<file path="src/rtl/muldiv_seq.sv">
// Sequential unsigned multiply/divide unit.
// Produces one result bit per clock using shift-add multiply or restoring divide.
// The latency is fixed at WIDTH cycles for every op and operand.
// Op select: 00=MULH, 10=MULL, 01=DIV, 11=REM.
module muldiv_seq #(
  parameter int WIDTH = 32
) (
  input  logic             in_clk,
  input  logic             in_rst_n,
  input  logic             in_valid,
  output logic             o_ready,
  input  logic [WIDTH-1:0] a,
  input  logic [WIDTH-1:0] b,
  input  logic [1:0]       in_choice,
  output logic             o_valid,
  input  logic             in_ready,
  output logic [WIDTH-1:0] o_out,
  output logic             o_busy
);

  localparam int CNT_W = $clog2(WIDTH);

  typedef enum logic [1:0] {
    IDLE = 2'd0,
    CALC = 2'd1,
    DONE = 2'd2
  } state_t;

  state_t           stateQ, stateD;
  logic [CNT_W-1:0] cntQ, cntD;
  // hiQ is the upper product half or the partial remainder.
  // loQ is the multiplier or the dividend/quotient shift register.
  // opndQ is the multiplicand or the divisor.
  logic [WIDTH-1:0] hiQ, hiD;
  logic [WIDTH-1:0] loQ, loD;
  logic [WIDTH-1:0] opndQ, opndD;
  logic [1:0]       opQ, opD;
  logic [WIDTH-1:0] outQ, outD;

  logic [WIDTH-1:0] addend;
  logic [WIDTH:0]   sum;
  logic [WIDTH:0]   remShift;
  logic             geDiv;
  logic [WIDTH-1:0] diff;
  logic [WIDTH-1:0] hiStep, loStep;
  logic             resHi;

  // Datapath for one iteration, plus the FSM next-state and register loads.
  always_comb begin
    stateD = stateQ;
    cntD   = cntQ;
    hiD    = hiQ;
    loD    = loQ;
    opndD  = opndQ;
    opD    = opQ;
    outD   = outQ;

    addend   = loQ[0] ? opndQ : '0;
    sum      = {1'b0, hiQ} + {1'b0, addend};
    remShift = {hiQ, loQ[WIDTH-1]};
    geDiv    = (remShift >= {1'b0, opndQ});
    diff     = remShift[WIDTH-1:0] - opndQ;

    if (!opQ[0]) begin
      hiStep = sum[WIDTH:1];
      loStep = {sum[0], loQ[WIDTH-1:1]};
    end else if (geDiv) begin
      hiStep = diff;
      loStep = {loQ[WIDTH-2:0], 1'b1};
    end else begin
      hiStep = remShift[WIDTH-1:0];
      loStep = {loQ[WIDTH-2:0], 1'b0};
    end

    resHi = (opQ == 2'b00) || (opQ == 2'b11);

    case (stateQ)
      IDLE: begin
        if (in_valid) begin
          stateD = CALC;
          cntD   = '0;
          hiD    = '0;
          loD    = in_choice[0] ? a : b;
          opndD  = in_choice[0] ? b : a;
          opD    = in_choice;
        end
      end
      CALC: begin
        hiD  = hiStep;
        loD  = loStep;
        cntD = cntQ + CNT_W'(1);
        if (cntQ == CNT_W'(WIDTH - 1)) begin
          stateD = DONE;
          outD   = resHi ? hiStep : loStep;
        end
      end
      DONE: begin
        if (in_ready) begin
          stateD = IDLE;
        end
      end
      default: begin
        stateD = IDLE;
      end
    endcase
  end

  // State and datapath registers; reset aborts any op in flight.
  always_ff @(posedge in_clk or negedge in_rst_n) begin
    if (!in_rst_n) begin
      stateQ <= IDLE;
      cntQ   <= '0;
      hiQ    <= '0;
      loQ    <= '0;
      opndQ  <= '0;
      opQ    <= '0;
      outQ   <= '0;
    end else begin
      stateQ <= stateD;
      cntQ   <= cntD;
      hiQ    <= hiD;
      loQ    <= loD;
      opndQ  <= opndD;
      opQ    <= opD;
      outQ   <= outD;
    end
  end

  assign o_ready = (stateQ == IDLE);
  assign o_valid = (stateQ == DONE);
  assign o_busy  = (stateQ != IDLE);
  assign o_out   = outQ;

endmodule

</file>
<file path="config.mk">
export PLATFORM = ihp-sg13g2
export DESIGN_NAME = muldiv_seq
export DESIGN_NICKNAME = d
export VERILOG_FILES = /design/src/rtl/muldiv_seq.sv
export SDC_FILE = /design/constraint.sdc
export NUM_CORES = 1
export LEC_CHECK = 0
export BUFFER_PORTS_ARGS = -buffer_cell sg13g2_buf_2
export CORE_UTILIZATION = 55
export CTS_BUF_LIST = sg13g2_buf_4 sg13g2_buf_8
export CTS_CLUSTER_SIZE = 7
export DETAILED_ROUTE_END_ITERATION = 8
export PLACE_DENSITY = 0.74
export SLEW_MARGIN = 40
export SYNTH_ARGS = -nofsm -noshare
export SYNTH_HDL_FRONTEND = slang
export SYNTH_SLANG_ARGS = --single-unit
</file>
<file path="constraint.sdc">
create_clock -name in_clk -period 4.5 [get_ports in_clk]
set_clock_uncertainty 0.15 [all_clocks]
set_input_delay 0.9 -clock in_clk [delete_from_list [all_inputs] [get_ports in_clk]]
set_output_delay 0.9 -clock in_clk [all_outputs]
set_load 0.02 [all_outputs]
</file>
==> run metrics, run 1 <==
most common flop cell mapped by yosys=dfrbpq_1; Clock Sinks=approximately 140; first-pass GRT wire length=a little under 90 mm; # Max-Cap Violations=0; fin cells=1946; antenna cells=0; CP endpoint kind=flip-flop; # Taps=0; worst-path cell chain=xor2_1 > nor4_1 > nand3_1 > nor3_1 > or4_1 > a221oi_1 > nor3_2 > o21ai_1 > a221oi_1 > nor2_1 > buf_1 > nor2_1 > xnor2_1 > mux4_1 > o21ai_1; area taken by multi-input logic gates=approximately 0.014 sq mm; distinct cell type count after synthesis=38; Highest Clock Rate=272 MHz; global placement routability congestion=approximately 0.55; # resized after CTS=0; post-route ant nets=0; HP Class=reg2reg; Pre-Repair DR Iteration Count=4; synthesized area per cell=12.7 sq um; WL/cell=between 20 and 30 um; Initial Util=0.563; register area=about 0.0067 sq mm; fraction of layout cells with a size suffix above 1=0.0858; Metal2 Wirelength=about 27 mm; Core Area=0.0408 sq mm; Post-DP HPWL=roughly 46 mm; WP buf/inv=1; number of CTS-inserted buffers=49; Crit Path Class=reg2reg; dpl cell area=between 0.02 and 0.025 sq mm; Std-Cell Rows=53; worst skew pair latency=about 0.31 ns; pre-CTS setup slack=approximately 0.97 ns; Die Y=239 um; largest net degree at the start of global routing=17; slowest CP cell=a221oi_1; register area share after synthesis=0.293; Metal3 wire length=between 20 and 30 mm; critical path peak fanout=8; DR vias=13400; DRC Markers=0; largest family of logic cells by synthesized area=simple AND/OR/NAND/NOR gates; RSZ-0062 raised after global routing=false; H-tree levels=5; Total Wirelength=approximately 58 mm; XOR/XNOR Fraction of Synth Area=0.0791; Simple-Gate Fraction of Synth Area=0.235; Iter 0 DRT Violations=roughly 1100; Layout area overhead=6.44%; Critical Path RT=between 4 and 5 ns; Post-Route Setup TNS=0 ns; Max clock buf depth=3; initial antenna violation count=0; DR WL Metal4=4.06 mm; final-report setup violation count=0; Post-CTS Hold Fix Bufs=0; max-fanout violation count=1; I/O pin cnt=105; Slew Viols, Final=0; DP Cell Count=about 1900; Mapped Nets=between 1500 and 2000; Via density=slightly below 7; failing checks=max-fanout violations; cells after synthesis=between 1500 and 2000; Worst path max stage delay=0.57 ns; fillcell total=approximately 2300; Least-Margin Pin Slew=0.689 ns; minimum clock period=around 3.7 ns; cell family contributing the most delay on the critical path=simple AND/OR/NAND/NOR gates; Mapped Area=around 0.023 sq mm; post-CTS setup buffer count=0; Final nets=about 2000; period utilization=0.816; Critical Path AT=between 3 and 4 ns; Slew headroom=0.725; Synth Warn #=1; GRT Total Usage=0.131; Root Buffer=buf_8; Final Instance Area=approximately 0.024 sq mm; Setup crit start kind=flip-flop; TritonCTS clock tree=built; Die Area=about 0.057 sq mm; Clock Pin Slew Worst Setup and Hold Paths=0.03 ns; final hold viol count=0; Die X=239 um; vias in the first global route=12800; multiplexer share of the synthesized area=0.0527; Compound-Gate Fraction of Synth Area=0.233; outcome=finished with violations; Setup WS post-layout=slightly above 0.8 ns; synthesized flop and latch total=~140; total grt overflow=0; Port-buffer cells=between 100 and 150
## worst min-delay path, stage by stage (launching register included)
cell	delay, ns
dfrbpq_1	0.17
nand2_1	0.03
o21ai_1	0.04
## sequential cells by signal, summed over array words and instances (netlist names)
| signal | cells |
|---|---|
| cntQ | 5 |
| hiQ | 32 |
| loQ | 32 |
| opndQ | 32 |
| stateQ | 2 |
| o_out | 32 |
| opQ | 2 |
## worst paths after layout
| check | slack (ns) | startpoint | depth (start not counted) | end |
|---|---|---|---|---|
| setup / recovery | 0.83 | hiQ[8] | 15 | o_out[6] |
| hold / removal | 0.13 | o_out[14] | 2 | o_out[14] |
| setup reg to reg | 0.83 | hiQ[8] | 15 | o_out[6] |
| hold reg to reg | 0.13 | o_out[14] | 2 | o_out[14] |
| max in group asynchronous | 2.54 | in_rst_n | 5 | o_out[7] |
| min in group asynchronous | 0.68 | in_rst_n | 1 | opQ[0] |
## logic make-up after synthesis
family,Yosys count
AOI/OAI and AO/OA,542
xor gates and xnor gates,125
buffers and inverters,290
DFF,137
muxes,60
and+or+nand+nor,658
## placed cells by master, fill, tap and decap left out, types with 6 or more instances in the layout
cell / n
and2_1: 26
dfrbpq_1: 137
a221oi_1: 35
a21oi_1: 160
nand3b_1: 8
buf_2: 105
nand2_1: 219
and3_1: 6
a21o_1: 33
buf_1: 179
xor2_1: 23
nor2_1: 175
nor4_1: 7
xnor2_1: 102
nand2b_1: 64
buf_8: 49
nor2b_1: 38
o21ai_1: 251
mux4_1: 6
a22oi_1: 59
nor3_1: 24
or2_1: 11
nand3_1: 54
mux2_1: 54
nand4_1: 12
inv_1: 85
## synthesized netlist by cell type, types with 4 or more instances
cell / number / share of area
xnor2_1: 102 / 0.065
a21o_1: 33 / 0.018
dfrbpq_1: 137 / 0.29
nor3_1: 24 / 0.0095
and3_1: 6 / 0.0033
a21oi_1: 160 / 0.063
nor4_1: 7 / 0.0033
a221oi_1: 35 / 0.022
o21ai_1: 251 / 0.099
a22oi_1: 59 / 0.028
buf_2: 30 / 0.012
a21oi_2: 4 / 0.0025
inv_1: 76 / 0.018
nand4_1: 12 / 0.0057
nor2_1: 175 / 0.055
mux4_1: 6 / 0.010
or2_1: 11 / 0.0043
nand3b_1: 8 / 0.0044
buf_4: 21 / 0.013
or3_1: 5 / 0.0028
and2_1: 26 / 0.010
nor2b_1: 38 / 0.015
mux2_1: 54 / 0.043
buf_8: 9 / 0.0093
xor2_1: 23 / 0.015
nand2b_1: 64 / 0.025
nand3_1: 54 / 0.021
nand2_1: 219 / 0.069
buf_1: 145 / 0.046
## metal layers
metal   track usage  share of wire
Metal5            0         0.0018
Metal4      0.00397          0.071
Metal3        0.217           0.46
Metal2        0.314           0.46
## metrics by stage
stage,hold WS (ns),util
final,0.129,0.599
after global routing,0.158,0.599
after CTS,0.134,0.599
after detailed placement,0.127,0.570
after global placement,0.126,0.570
after floorplan,0.113,-
## final cells by class
| class | count | share of cell area |
|---|---|---|
| clock buffers | 49 | 0.0473 |
| multi-input cells | 1385 | 0.564 |
| flip-flops and latches | 137 | 0.275 |
| inverters | 82 | 0.0195 |
| clock inverters | 9 | 0.00201 |
| repair buffers | 284 | 0.0922 |
Power of run 1 is not shown: default switching activity piles up to over one toggle a cycle in this logic, so the estimate is an artifact.
==> inputs of run 2 (changes only) <==
--- a/config.mk
+++ b/config.mk
@@ -10,7 +10,7 @@
 export CTS_BUF_LIST = sg13g2_buf_4 sg13g2_buf_8
 export CTS_CLUSTER_SIZE = 7
 export DETAILED_ROUTE_END_ITERATION = 8
-export PLACE_DENSITY = 0.74
+export PLACE_DENSITY = 0.77
 export SLEW_MARGIN = 40
 export SYNTH_ARGS = -nofsm -noshare
 export SYNTH_HDL_FRONTEND = slang
==> constraint.sdc (replaced) <==
create_clock -name in_clk -period 3.12 [get_ports in_clk]
set_clock_uncertainty 0.15 [all_clocks]
set_input_delay 0.624 -clock in_clk [delete_from_list [all_inputs] [get_ports in_clk]]
set_output_delay 0.624 -clock in_clk [all_outputs]
set_load 0.02 [all_outputs]
==> run metrics, run 2 (synthesis gave the netlist of run 1 again) <==
Slew headroom=0.766 (+0.0414); Die Area=0.0572 sq mm (unchanged); # Taps=0 (unchanged); post-route ant nets=0 (unchanged); first-pass GRT wire length=87.9 mm (about the same); worst skew pair latency=0.31 ns (about the same); Final Instance Area=0.0247 sq mm (+0.92%); GRT Total Usage=0.131 (+0.000168); antenna cells=0 (unchanged); WP buf/inv=1 (unchanged); Final nets=2032 (+1.1%); Std-Cell Rows=53 (unchanged); DRC Markers=0 (unchanged); final-report setup violation count=0 (unchanged); CP endpoint kind=flip-flop; Worst path max stage delay=0.40 ns (-0.17 ns); max-fanout violation count=1 (unchanged); Post-Route Setup TNS=0 ns (unchanged); number of CTS-inserted buffers=49 (unchanged); Critical Path AT=3.06 ns (-0.64 ns); Iter 0 DRT Violations=1040 (-2.2%); slowest CP cell=a221oi_1; I/O pin cnt=105 (unchanged); initial antenna violation count=0 (unchanged); Critical Path RT=3.16 ns (-1.36 ns); Layout area overhead=7.42%; WL/cell=29.6 um (about the same); H-tree levels=5 (unchanged); Setup WS post-layout=0.105 ns (-0.724 ns); Root Buffer=buf_8; pre-CTS setup slack=0.125 ns (-0.844 ns); global placement routability congestion=0.525 (-4.2%); HP Class=reg2reg; Core Area=0.0408 sq mm (unchanged); Highest Clock Rate=332 MHz (+22%); total grt overflow=0 (unchanged); TritonCTS clock tree=built; Setup crit start kind=flip-flop; Max clock buf depth=3 (unchanged); outcome=finished with violations; Slew Viols, Final=0 (unchanged); Clock Pin Slew Worst Setup and Hold Paths=0.03 ns (about the same); Initial Util=0.563 (unchanged); # Max-Cap Violations=0 (unchanged); Least-Margin Pin Slew=0.586 ns (-0.104 ns); failing checks=max-fanout violations; minimum clock period=3.02 ns (-0.656 ns); vias in the first global route=12900 (+0.18%); worst-path cell chain=a21oi_2 > a221oi_1 > a21oi_1 > a21oi_1 > o21ai_1 > o21ai_1 > a221oi_1 > o21ai_1 > buf_2 > nand2_1 > nand4_1 > a221oi_1 > xnor2_1 > mux2_1 > a21o_1; worst hold slack=0.127 ns (-0.00127 ns); Post-DP HPWL=46.1 mm (+1.1%); Via density=6.94 (+0.90%); most common cell after layout, fill and taps aside=o21ai_1; fraction of layout cells with a size suffix above 1=0.0929 (+0.00712); Clock Sinks=137 (unchanged); Pre-Repair DR Iteration Count=5 (+1); cell family contributing the most delay on the critical path=compound AO/OA/AOI/OAI gates; final hold viol count=0 (unchanged); Total Wirelength=58.2 mm (+1.2%); largest net degree at the start of global routing=17 (unchanged); period utilization=0.966 (+0.150); dpl cell area=0.0234 sq mm (+0.71%); Crit Path Class=reg2reg; commonest cells after routing, fill and taps aside=o21ai_1 (251), nand2_1 (219), buf_1 (187); Port-buffer cells=104 (unchanged); DR vias=13700 (+2.1%); Die Y=239 um (unchanged); critical path peak fanout=7 (-1); Post-CTS Hold Fix Bufs=0 (unchanged); Die X=239 um (unchanged)
-- run 2: cell count changes in the layout (fill, tap and decap cells not counted) --
cell and change:
buf_1 +8, buf_2 +13, buf_4 +1, buf_8 +1
nor4_1 -1, nor4_2 +1
-- run 2: timing repair --
action / 4_1_cts / 5_1_grt
resized for setup: 0 / 2
endpoints found under the setup margin: 0 / 32
setup buffers: 0 / 6
-- run 2: final timing paths --
kind	start	to	slack [ns]	cells past startpoint
worst max-delay path	opndQ[1]	hiQ[29]	0.10	15
worst min-delay path	o_out[14]	o_out[14]	0.13	2
worst max register to register	opndQ[1]	hiQ[29]	0.10	15
worst min register to register	o_out[14]	o_out[14]	0.13	2
max in group asynchronous	in_rst_n	opndQ[26]	1.57	4
min in group asynchronous	in_rst_n	opndQ[23]	0.44	1
-- run 2: per-stage QoR --
step	std cells	utilization
2_1_floorplan	1812	-
3_3_place_gp	1905	0.574
3_5_place_dp	1905	0.574
4_1_cts	1963	0.603
5_1_grt	1969	0.605
6_report	1969	0.605
-- run 2: routing by layer --
metal | track usage | vias to the layer above | routed length [um]
Metal1 | - | 6539 | -
Metal2 | 0.312 | 6363 | 26400
Metal3 | 0.214 | 740 | 26900
Metal4 | 0.0105 | 19 | 4830
Metal5 | 0 | - | 107
-- run 2: tightest hold or removal path: stages, from the launching register on --
cell and delay, ns:
dfrbpq_1 0.17, nand2_1 0.04, o21ai_1 0.04
-- run 2: final cells by class --
class                           count  area (sq um)
Sequential cell                   137          6710
Multi-Input combinational cell   1385         13800
Timing Repair Buffer              307          2470
Clock inverter                      9          49.0
Clock buffer                       49          1160
Inverter                           82           475
Fill cell                        2219         16100
Power of run 2 is left out for the same reason.
==> inputs of run 3 (changes only) <==
--- a/config.mk
+++ b/config.mk
@@ -5,7 +5,8 @@
 export SDC_FILE = /design/constraint.sdc
 export NUM_CORES = 1
 export LEC_CHECK = 0
-export BUFFER_PORTS_ARGS = -buffer_cell sg13g2_buf_2
+export ABC_CLOCK_PERIOD_IN_PS = 3120
+export BUFFER_PORTS_ARGS = -buffer_cell sg13g2_buf_1
 export CORE_UTILIZATION = 55
 export CTS_BUF_LIST = sg13g2_buf_4 sg13g2_buf_8
 export CTS_CLUSTER_SIZE = 7
==> run metrics, run 3 (synthesis gave the netlist of run 1 again) <==
DR vias=13500 (-1.0%); worst-path cell chain=buf_1 > buf_2 > and3_1 > or3_1 > nor2_1 > a22oi_1 > a21o_1 > o21ai_1 > o21ai_1 > nand3_1 > a221oi_1 > buf_1 > inv_8 > a221oi_1 > xnor2_1 > mux2_1 > a21o_1; Clock Pin Slew Worst Setup and Hold Paths=0.03 ns (about the same); fraction of layout cells with a size suffix above 1=0.0389 (-0.0540); minimum clock period=2.97 ns (-0.0486 ns); Pre-Repair DR Iteration Count=5 (unchanged); max-fanout violation count=1 (unchanged); GRT Total Usage=0.132 (+0.00104); Total Wirelength=58.0 mm (-0.32%); Critical Path RT=3.15 ns (about the same); Die X=239 um (unchanged); total grt overflow=0 (unchanged); Slew headroom=0.771 (+0.00488); initial antenna violation count=0 (unchanged); Crit Path Class=reg2reg; vias in the first global route=13100 (+2.1%); Port-buffer cells=104 (unchanged); Via density=6.83 (-1.5%); cell family contributing the most delay on the critical path=compound AO/OA/AOI/OAI gates; Setup crit start kind=flip-flop; Core Area=0.0408 sq mm (unchanged); hold path startpoint=cntQ[4]; Iter 0 DRT Violations=1136 (+9.2%); DRC Markers=0 (unchanged); most common cell after layout, fill and taps aside=buf_1; global placement routability congestion=0.545 (+3.7%); Worst path max stage delay=0.23 ns (-0.17 ns); worst hold slack=0.133 ns (+0.00521 ns); Initial Util=0.563 (unchanged); first-pass GRT wire length=88.9 mm (+1.2%); commonest cells after routing, fill and taps aside=buf_1 (302), o21ai_1 (251), nand2_1 (219); worst skew pair latency=0.31 ns (about the same); Max clock buf depth=3 (unchanged); Final nets=2041 (+0.44%); number of CTS-inserted buffers=49 (unchanged); H-tree levels=5 (unchanged); I/O pin cnt=105 (unchanged); largest net degree at the start of global routing=17 (unchanged); fin cells=1978 (+0.46%); Die Area=0.0572 sq mm (unchanged); TritonCTS clock tree=built; failing checks=max-fanout violations; WP buf/inv=4 (+3); final hold viol count=0 (unchanged); Crit. Startpoint=loQ[0]; Std-Cell Rows=53 (unchanged); Root Buffer=buf_8; CP endpoint kind=flip-flop; Slew Viols, Final=0 (unchanged); HP Class=reg2reg; Die Y=239 um (unchanged); Clock Sinks=137 (unchanged); post-route ant nets=0 (unchanged); Layout area overhead=6.78%; Post-DP HPWL=45.8 mm (-0.61%); Critical Path AT=3.00 ns (-0.06 ns); WL/cell=29.3 um (-0.78%); critical path peak fanout=7 (unchanged); outcome=finished with violations; Least-Margin Pin Slew=0.573 ns (-0.0122 ns); FF-to-FF Start=loQ[0]; # Max-Cap Violations=0 (unchanged); final-report setup violation count=0 (unchanged); slowest CP cell=buf_1; DP Cell Count=1913 (+0.42%); # Taps=0 (unchanged); Highest Clock Rate=337 MHz (+1.6%); antenna cells=0 (unchanged); period utilization=0.951 (-0.0156)
-- run 3: cell types whose count changed in the layout (fill, tap and decap cells not counted), sizes merged --
cell  change
buf       +9
-- run 3: path summary, 6_finish.rpt --
path                            to  cells past startpoint  slack, ns
hold / removal             cntQ[4]                      2       0.13
setup / recovery           hiQ[29]                     17       0.15
min in group asynchronous  loQ[26]                      1       0.60
setup reg to reg           hiQ[29]                     17       0.15
hold reg to reg            cntQ[4]                      2       0.13
max in group asynchronous   hiQ[8]                      4       1.59
-- run 3: through the flow --
stage | instance area [sq um] | setup TNS (ns) | setup WS [ns] | utilization
2_1_floorplan | 22900 | 0 | 0.563 | -
5_1_grt | 24500 | -0.0746 | -0.0625 | 0.601
3_5_place_dp | 23200 | 0 | 0.108 | 0.570
3_3_place_gp | 23200 | 0 | 0.111 | 0.570
4_1_cts | 24400 | 0 | 0.0544 | 0.599
6_report | 24500 | 0 | 0.153 | 0.601
-- run 3: cell type report --
type	count	area [sq um]
clock buffer	49	1160
clock inverter	9	49.0
fill	2317	16300
inverter	82	475
multi-input combinational	1385	13800
sequential	137	6710
timing repair buffer	316	2320
-- run 3: worst register-to-register path, stage by stage (launching register included) --
cell and delay, ns:
dfrbpq_1 0.20, buf_1 0.20, buf_2 0.16, and3_1 0.14
or3_1 0.12, nor2_1 0.10, a22oi_1 0.14, a21o_1 0.14
o21ai_1 0.09, o21ai_1 0.21, nand3_1 0.11, a221oi_1 0.18
buf_1 0.23, inv_8 0.05, a221oi_1 0.23, xnor2_1 0.15
mux2_1 0.14, a21o_1 0.12
-- run 3: layer usage --
layer   routed length (um)  global-route usage  share of wire  vias up
Metal1                   -                   -              -     6550
Metal2               26900               0.313           0.46     6298
Metal3               26500               0.217           0.46      642
Metal4                4400             0.00825          0.076       29
Metal5                 300            0.000845         0.0052        -
-- run 3: timing repair --
item,in CTS,in global routing
gates resized for setup,0,2
hold buffers,0,0
setup endpoints to repair,0,13
setup buffers,0,7
Power of run 3 is left out for the same reason.
